`src/rtl/period_meter_pkg.sv`:
```
// Shared types and defaults for the period meter.
package period_meter_pkg;

   localparam int PM_MAX_PERIOD_DEFAULT = 800;

   typedef enum logic {PM_IDLE, PM_MEASURE} pm_state_e;

endpackage

```
`src/rtl/period_meter_sync_edge_det.sv`:
```
// Rising-edge detector for pulse_in, with an optional 2-flop synchronizer in front.
// Define PERIOD_METER_SYNC_EN when pulse_in is asynchronous to clk.
module sync_edge_det (
   input  logic clk,
   input  logic reset,
   input  logic pulse_in,
   output logic pulse_edge
);

   logic pulse_s;
   logic pulse_q;
   logic pulse_d;

`ifdef PERIOD_METER_SYNC_EN
   logic sync_1;
   logic sync_2;

   always_ff @(posedge clk or negedge reset) begin
      if (!reset) begin
         sync_1 <= 1'b0;
         sync_2 <= 1'b0;
      end else begin
         sync_1 <= pulse_in;
         sync_2 <= sync_1;
      end
   end

   assign pulse_s = sync_2;
`else
   assign pulse_s = pulse_in;
`endif

   always_ff @(posedge clk or negedge reset) begin
      if (!reset) begin
         pulse_q <= 1'b0;
         pulse_d <= 1'b0;
      end else begin
         pulse_q <= pulse_s;
         pulse_d <= pulse_q;
      end
   end

   assign pulse_edge = pulse_q & ~pulse_d;

endmodule

```
`src/rtl/period_meter.sv`:
```
// Measures clk-cycle spacing between rising edges of pulse_in; results leave on a valid/rdy register.
// Build option PERIOD_METER_SYNC_EN adds a 2-flop input synchronizer (+2 cycles latency).
//
// state      | meaning
// PM_IDLE    | no reference edge yet; next edge starts a measurement
// PM_MEASURE | counting cycles since the last edge
module period_meter
   import period_meter_pkg::*;
#(
   parameter int MAX_PERIOD = PM_MAX_PERIOD_DEFAULT,
   parameter int PW         = $clog2(MAX_PERIOD + 1)
) (
   input  logic          clk,
   input  logic          reset,
   input  logic          en,
   input  logic          pulse_in,
   input  logic          rdy,
   output logic [PW-1:0] period,
   output logic          valid,
   output logic          overflow,
   output logic          missed
);

   localparam logic [PW-1:0] MAX_CNT = PW'(MAX_PERIOD);

   pm_state_e     state_q, state_d;
   logic [PW-1:0] cnt_q, cnt_d;
   logic [PW-1:0] period_q, period_d;
   logic          valid_q, valid_d;
   logic          overflow_q, overflow_d;
   logic          missed_q, missed_d;
   logic          res_vld;
   logic          pulse_edge;

   sync_edge_det u_edge (
      .clk        (clk),
      .reset      (reset),
      .pulse_in   (pulse_in),
      .pulse_edge (pulse_edge)
   );

   always_ff @(posedge clk or negedge reset) begin
      if (!reset) begin
         state_q    <= PM_IDLE;
         cnt_q      <= '0;
         period_q   <= '0;
         valid_q    <= 1'b0;
         overflow_q <= 1'b0;
         missed_q   <= 1'b0;
      end else begin
         state_q    <= state_d;
         cnt_q      <= cnt_d;
         period_q   <= period_d;
         valid_q    <= valid_d;
         overflow_q <= overflow_d;
         missed_q   <= missed_d;
      end
   end

   always_comb begin
      state_d    = state_q;
      cnt_d      = cnt_q;
      res_vld    = 1'b0;
      overflow_d = 1'b0;
      if (!en) begin
         state_d = PM_IDLE;
         cnt_d   = '0;
      end else begin
         case (state_q)
            PM_IDLE: begin
               if (pulse_edge) begin
                  state_d = PM_MEASURE;
                  cnt_d   = PW'(1);
               end
            end
            PM_MEASURE: begin
               if (pulse_edge) begin
                  res_vld = 1'b1;
                  cnt_d   = PW'(1);
               end else if (cnt_q < MAX_CNT) begin
                  cnt_d = cnt_q + PW'(1);
               end else begin
                  // no edge in range: the next edge is only a new reference
                  overflow_d = 1'b1;
                  state_d    = PM_IDLE;
                  cnt_d      = '0;
               end
            end
            default: begin
               state_d = PM_IDLE;
               cnt_d   = '0;
            end
         endcase
      end
   end

   always_comb begin
      period_d = period_q;
      valid_d  = valid_q;
      missed_d = 1'b0;
      if (valid_q && rdy) begin
         valid_d = 1'b0;
      end
      if (res_vld) begin
         if (!valid_q || rdy) begin
            period_d = cnt_q;
            valid_d  = 1'b1;
         end else begin
            missed_d = 1'b1;
         end
      end
   end

   assign period   = period_q;
   assign valid    = valid_q;
   assign overflow = overflow_q;
   assign missed   = missed_q;

endmodule

```
`config.mk`:
```
export PLATFORM = asap7
export DESIGN_NAME = period_meter
export DESIGN_NICKNAME = d
export VERILOG_FILES = /design/src/rtl/period_meter_pkg.sv /design/src/rtl/period_meter_sync_edge_det.sv /design/src/rtl/period_meter.sv
export SDC_FILE = /design/constraint.sdc
export NUM_CORES = 1
export LEC_CHECK = 0
export BUFFER_PORTS_ARGS = -buffer_cell BUFx2_ASAP7_75t_R
export CELL_PAD_IN_SITES_DETAIL_PLACEMENT = 2
export CELL_PAD_IN_SITES_GLOBAL_PLACEMENT = 2
export CORE_UTILIZATION = 43
export CORNER = BC
export CTS_CLUSTER_DIAMETER = 50
export CTS_CLUSTER_SIZE = 8
export DETAILED_ROUTE_END_ITERATION = 10
export GPL_ROUTABILITY_DRIVEN = 0
export GPL_TIMING_DRIVEN = 0
export PLACE_DENSITY_LB_ADDON = 0.08
export SLEW_MARGIN = 20
export SYNTH_ARGS = -nofsm -noshare
export SYNTH_HDL_FRONTEND = slang
export SYNTH_HIERARCHICAL = 1
export SYNTH_MINIMUM_KEEP_SIZE = 0
export SYNTH_SLANG_ARGS = --single-unit
export TNS_END_PERCENT = 30
```
`constraint.sdc`:
```
# times in ps, capacitances in fF
create_clock -name clk -period 320 [get_ports clk]
set_input_delay 32 -clock clk [delete_from_list [all_inputs] [get_ports clk]]
set_output_delay 32 -clock clk [all_outputs]
set_load 0.5 [all_outputs]
```
==> key figures, run 1 <==
Run status
  – Outcome: finished, final reports clean

Global route
  – Total grt overflow: 0
  – First-pass GRT wire length: between 600 and 700 um
  – Vias in the first global route: 1363
  – Largest net degree at the start of global routing: 27
  – Total track usage: 6.46%

Routing
  – Initial DRT Pass Iterations: 2
  – Average wire per standard cell: 1.65 um
  – Vias per cell: roughly 5.8
  – DRC: 0
  – Detail Route Antenna Nets: 0
  – Vias: 1356
  – Drt total wl: roughly 390 um
  – DR iter-0 viols: 11

Power
  – Reg power frac: 46.6%
  – PD cells: approximately 11000 nW/um^2
  – Switching pwr: about 0.084 mW
  – Logic pwr share: 29.3%
  – Tot Pwr: 0.266 mW
  – Clock share of power: 24.0%
  – Maximum VDD drop: 1.75 mV
  – Switching share of power: 31.6%
  – Int Power: ~0.18 mW
  – LEAKAGE: 11.4 nW

Clocking
  – Max clock buf depth: 2
  – TritonCTS Buffers: 3
  – Num Clock Sinks: 26
  – Hold-fix buffers, CTS: 1
  – CTS tree: built
  – Post_cts resized: 0
  – # Post-CTS Setup Buffers: 0
  – Worst-path clk slew: about 32 ps
  – Clock Latency Late Sink: 37 ps
  – Root buffer cell: BUFx2
  – CTS H-tree depth: 1

STA
  – Fin. Hold Viols: 0
  – Min Tclk post-route: 199 ps
  – Final period util: 62.3%
  – Final setup vio count: 0
  – Skew final: 3.64 ps
  – Worst-margin pin slew: 86.1 ps
  – Fmax: 5.01 GHz
  – Sum Neg Setup Slack: 0 ps
  – Slew headroom: 73.1%
  – RSZ-0062 raised after global routing: no
  – Final hold slack: 2.51 ps
  – Max Slew Vio Count: 0

Yosys
  – Synthesized cell area: 20.4 sq um
  – Predominant post-synthesis flop cell: DFFASRHQNx1
  – Synth top area share: 48.3%
  – Ys Warns: 33
  – Synth area leaders: DFFASRHQNx1 (48%), INVx1 (4.5%), OR3x1 (3.9%), OA21x2 (3.5%), AND2x2 (3.4%)
  – Dominant cell type by area after synthesis: DFFASRHQNx1
  – Syn Inst Count: 137
  – Mean Syn Cell Area: between 0.1 and 0.15 sq um
  – Top-count cell post-synth: DFFASRHQNx1
  – #FFs+latches synth: 26
  – Sequential share of the synthesized area: 48.3%
  – Async SR Flop Fraction: between 90% and 100%
  – Yosys cell types: 30
  – Post-synth top cells: DFFASRHQNx1 (26), INVx1 (21), OR3x1 (9)

Setup path
  – Worst setup EP type: register
  – CP max stage cell: DFFASRHQNx1
  – Critical Path Source Type: register
  – CP max FO: 5
  – CP bufs+invs: 0
  – Critical path's top delay family: simple AND/OR/NAND/NOR gates
  – Critical path type: reg -> reg
  – Worst EP arrival: 223 ps
  – Largest stage delay on the critical path: 61 ps
  – Flop2flop setup slack: 121 ps
  – Most used cell along the critical path: OR5x1
  – Required @ worst endpoint: 343 ps
  – Reg2reg start: cnt_q[3]
  – Critical path, cell by cell: OR5x1 > OR3x1 > OR5x1 > AOI22x1
  – CP startpoint: cnt_q[3]

Floorplan
  – DIE HEIGHT: 8.89 um
  – Chip width: approximately 8.9 um
  – I/O pin count: 18
  – Num rows: 25
  – Die area: 79.1 sq um
  – Core Area: roughly 46 sq um
  – Starting Density: 44.1%

Finish
  – N_diodes: 0
  – Fillers: 320
  – Layout Cells excl Fill: approximately 230
  – Nets: 190
  – Area Growth Syn to Fin: 21.0%
  – Fraction of layout cells with a size suffix above 1: between 30% and 40%

Placement
  – Placed cells: roughly 230
  – Port Buf Inserts: 17
  – Post-DP HPWL: 297 um

Min path
  – Hold Crit Class: in -> async

Flow run
  – Max-cap violations: 0
-- layer usage --
| metal | global-route usage (%) | wire length (um) | vias to the layer above |
|---|---|---|---|
| M1 | - | - | 517 |
| M2 | 13.7 | 148 | 785 |
| M3 | 14.0 | 209 | 42 |
| M4 | 1.43 | 18 | 12 |
| M5 | 2.21 | 11 | 0 |
| M6 | 0 | 0 | 0 |
| M7 | 0 | 0 | - |
-- registers in the layout, summed over array words and instances (netlist names) --
signal          cells
u_edge/pulse_d      1
overflow            1
u_edge/pulse_q      1
missed              1
cnt_q              10
valid               1
state_q             1
period             10
-- worst register-to-register path, delay by kind of cell (launching register included) --
| kind | cells | stage delay [ps] |
|---|---|---|
| compound gates | 1 | 11 |
| flops | 1 | 61 |
| simple gates | 3 | 113 |
-- metrics by stage --
step	area, sq um	utilization (%)	worst slack [ps]
floorplan	21.5	-	135
global placement	24.2	52.2	128
detailed placement	24.2	52.2	127
CTS	24.6	53.2	121
global route	24.7	53.4	116
finish	24.7	53.4	121
-- power groups by stage --
stage	clock, mW	combinational [mW]	sequential (mW)
after floorplan	0	0.0546	0.125
after global placement	0	0.0767	0.126
after detailed placement	0	0.0781	0.127
after CTS	0.0652	0.0786	0.124
after global routing	0.0679	0.0832	0.125
final	0.0639	0.0780	0.124
-- final timing paths --
kind                                        to  cells past startpoint
worst max-delay path                  cnt_q[9]                      4
worst min-delay path                 period[6]                      1
worst max register to register        cnt_q[9]                      4
worst min register to register  u_edge/pulse_d                      1
max in group asynchronous             cnt_q[9]                      1
min in group clk                      cnt_q[0]                      2
-- cell usage in the layout (no fill, tap or decap), types with 2 or more instances in the layout --
master / instances
BUFx2: 27
DFFASRHQNx1: 26
TIEHIx1: 26
INVx1: 21
OR3x1: 9
AND2x2: 8
NOR2x1: 7
OA21x2: 7
AOI21x1: 6
NAND2x1: 5
AND3x1: 4
AOI22x1: 4
OAI22x1: 4
BUFx3: 3
OA31x2: 3
AO21x1: 2
OR2x2: 2
OR4x1: 2
NOR3x1: 2
OAI21x1: 2
OR5x1: 2
OR4x2: 2
OR3x4: 2
-- logic make-up (layout without fill, tap and decap cells) --
family	Yosys count	count (layout)	synth area share, %
buf+inv	32	55	9.21
xor+xnor	1	1	0.785
flops	26	26	48.3
other cells	2	26	0.428
simple gates	47	47	22.3
compound gates	29	29	19.0
-- final cells by class --
class                   count  area (sq um)  share of cell area (%)
repair buffers             19          1.39                    5.60
flip-flops and latches     26          9.86                    39.9
clock buffers               4         0.394                    1.59
well taps                  50          1.46                    5.90
multi-input cells          77          8.60                    34.8
inverters                  22         0.991                    4.01
plain buffers              10         0.889                    3.60
tie cells                  26          1.14                    4.60
Note: power is estimated with default switching activity, not from simulation.
==> inputs of run 2 (changes only) <==
--- a/config.mk
+++ b/config.mk
@@ -8,7 +8,7 @@
 export BUFFER_PORTS_ARGS = -buffer_cell BUFx2_ASAP7_75t_R
 export CELL_PAD_IN_SITES_DETAIL_PLACEMENT = 2
 export CELL_PAD_IN_SITES_GLOBAL_PLACEMENT = 2
-export CORE_UTILIZATION = 43
+export CORE_UTILIZATION = 36
 export CORNER = BC
 export CTS_CLUSTER_DIAMETER = 50
 export CTS_CLUSTER_SIZE = 8
==> constraint.sdc (replaced) <==
# times in ps, capacitances in fF
create_clock -name clk -period 170 [get_ports clk]
set_input_delay 17 -clock clk [delete_from_list [all_inputs] [get_ports clk]]
set_output_delay 17 -clock clk [all_outputs]
set_load 0.5 [all_outputs]
==> key figures, run 2 (same netlist as run 1, synthesis figures left out) <==
Finish
  – Fraction of layout cells with a size suffix above 1: 44.0% (+10 points)
  – Nets: 215 (+13%)
  – N_diodes: 0 (unchanged)
  – Most common cell after layout, fill and taps aside: BUFx2
  – Fillers: 394 (+23%)
  – Commonest cells after routing, fill and taps aside: BUFx2 (30), DFFASRHQNx1 (26), TIEHIx1 (26)
  – Layout Cells excl Fill: 263 (+12%)
  – Area Growth Syn to Fin: 35.6%

STA
  – Min Tclk post-route: 183 ps (-16.9 ps)
  – Worst-margin pin slew: 58.3 ps (-27.8 ps)
  – Skew final: 4.51 ps (+0.874 ps)
  – Fmax: 5.48 GHz (+9.2%)
  – Slew headroom: 81.8% (+8.7 points)
  – Max Slew Vio Count: 0 (unchanged)
  – Post-route setup slack: -12.6 ps (-133 ps)
  – Final hold slack: 1.51 ps (-1.00 ps)
  – Fin. Hold Viols: 0 (unchanged)
  – RSZ-0062 raised after global routing: yes
  – Final period util: 107% (+45 points)
  – Final setup vio count: 11 (+11)

Clocking
  – CTS tree: built
  – Max clock buf depth: 2 (unchanged)
  – TritonCTS Buffers: 3 (unchanged)
  – Worst-path clk slew: 35 ps (+3 ps)
  – Clock Latency Late Sink: 39 ps (about the same)
  – CTS H-tree depth: 1 (unchanged)
  – Num Clock Sinks: 26 (unchanged)
  – Root buffer cell: BUFx2

Setup path
  – R2r endpoint: cnt_q[7]
  – R2R depth: 5 (+1)
  – CP max FO: 3 (-2)
  – Critical path type: reg -> reg
  – Worst EP arrival: 207 ps (-16 ps)
  – Reg2reg start: cnt_q[4]
  – Required @ worst endpoint: 194 ps (-149 ps)
  – Worst setup EP type: register
  – Critical Path Source Type: register
  – Flop2flop setup slack: -13 ps (-133 ps)

Placement
  – Placed cells: 232 (+1.8%)
  – Dpl ws: -23.8 ps (-151 ps)
  – Post-DP HPWL: 302 um (+1.6%)
  – Port Buf Inserts: 17 (unchanged)

Power
  – PD cells: 19100 nW/um^2 (+77%)
  – Maximum VDD drop: 3.58 mV (+100%)
  – LEAKAGE: 15.5 nW (+36%)

Floorplan
  – Num rows: 27 (+8.0%)
  – DIE HEIGHT: 9.53 um (+7.2%)
  – I/O pin count: 18 (unchanged)
  – Chip width: 9.53 um (+7.2%)
  – Die area: 90.9 sq um (+15%)
  – Core Area: 54.7 sq um (+18%)
  – Starting Density: 37.3% (-6.8 points)

Routing
  – Drt total wl: 461 um (+19%)
  – DR iter-0 viols: 27 (+16)
  – Vias per cell: 5.69 (-1.8%)
  – DRC: 0 (unchanged)
  – Detail Route Antenna Nets: 0 (unchanged)
  – Vias: 1497 (+10%)
  – Average wire per standard cell: 1.75 um (+6.0%)
  – Initial DRT Pass Iterations: 3 (+1)

Flow run
  – Max-cap violations: 0 (unchanged)

Global route
  – Gr busiest metal: M3
  – Vias in the first global route: 1415 (+3.8%)
  – M4 Resource Use GR: 1.47% (+0.043 points)
  – Largest net degree at the start of global routing: 16 (-41%)
  – Total track usage: 6.28% (-0.18 points)
  – M3 Use GR: 13.6% (-0.34 points)
  – Total grt overflow: 0 (unchanged)
  – Grt M2 use: 13.3% (-0.33 points)
  – First-pass GRT wire length: 703 um (+10%)

Run status
  – Outcome: finished with violations
  – Violations in the final reports: negative setup slack

Min path
  – Hold Crit Class: in -> async
-- run 2: cell count changes in the layout (fill, tap and decap cells not counted), sizes merged --
cell  change
BUF      +25
-- run 2: worst max-delay path: stages, from the launching register on --
cell and delay [ps]:
DFFASRHQNx1 48, BUFx6f 16, OR5x1 32, OR3x1 27, OR3x4 35, AOI22x1 10
-- run 2: what timing repair did --
item	4_1_cts	5_1_grt
pin swaps	6	3
hold buffers	7	0
resized for setup	15	5
setup endpoints to repair	15	15
cloned	1	2
setup buffers	10	8
endpoints found under the hold margin	29	0
-- run 2: worst max path at each step --
stage                     to  slack (ps)  cells after the start      from
finish              cnt_q[7]         -13                      5  cnt_q[4]
global route        cnt_q[7]         -16                      4  cnt_q[2]
CTS                 cnt_q[7]         -15                      5  cnt_q[4]
detailed placement  cnt_q[7]         -24                      4  cnt_q[0]
global placement    cnt_q[7]         -21                      4  cnt_q[0]
floorplan           cnt_q[7]         -13                      5  cnt_q[1]
-- run 2: layout make-up --
| cell class | instances | area [sq um] | area share (%) |
|---|---|---|---|
| Tap cell | 54 | 1.57 | 5.68 |
| Buffer | 9 | 1.08 | 3.89 |
| Multi-Input combinational cell | 77 | 9.00 | 32.5 |
| Sequential cell | 26 | 9.86 | 35.6 |
| Inverter | 22 | 1.01 | 3.63 |
| Timing Repair Buffer | 45 | 3.66 | 13.2 |
| Clock buffer | 4 | 0.394 | 1.42 |
| Tie cell | 26 | 1.14 | 4.11 |
-- run 2: per-stage QoR --
stage / total power [mW] / cell area (sq um) / TNS (ps) / util, %
2_1_floorplan: 0.339 / 21.5 / -51.0 / -
3_3_place_gp: 0.383 / 24.3 / -143 / 44.4
3_5_place_dp: 0.387 / 24.3 / -164 / 44.4
4_1_cts: 0.524 / 26.9 / -53.3 / 49.1
5_1_grt: 0.548 / 27.7 / -106 / 50.6
6_report: 0.528 / 27.7 / -48.5 / 50.6
-- run 2: power by group --
group | switching [mW] | total [mW] | internal, mW | leakage [nW]
sequential | 0.0209 | 0.233 | 0.212 | 2.88
combinational | 0.0745 | 0.172 | 0.0970 | 12.3
clock | 0.0726 | 0.123 | 0.0508 | 0.283
-- run 2: routing by layer --
| layer | share of wire, % | wire length [um] |
|---|---|---|
| M2 | 41 | 187 |
| M6 | 0 | 0 |
| M7 | 0 | 0 |
| M4 | 3.3 | 15 |
| M3 | 53 | 245 |
| M5 | 2.6 | 12 |
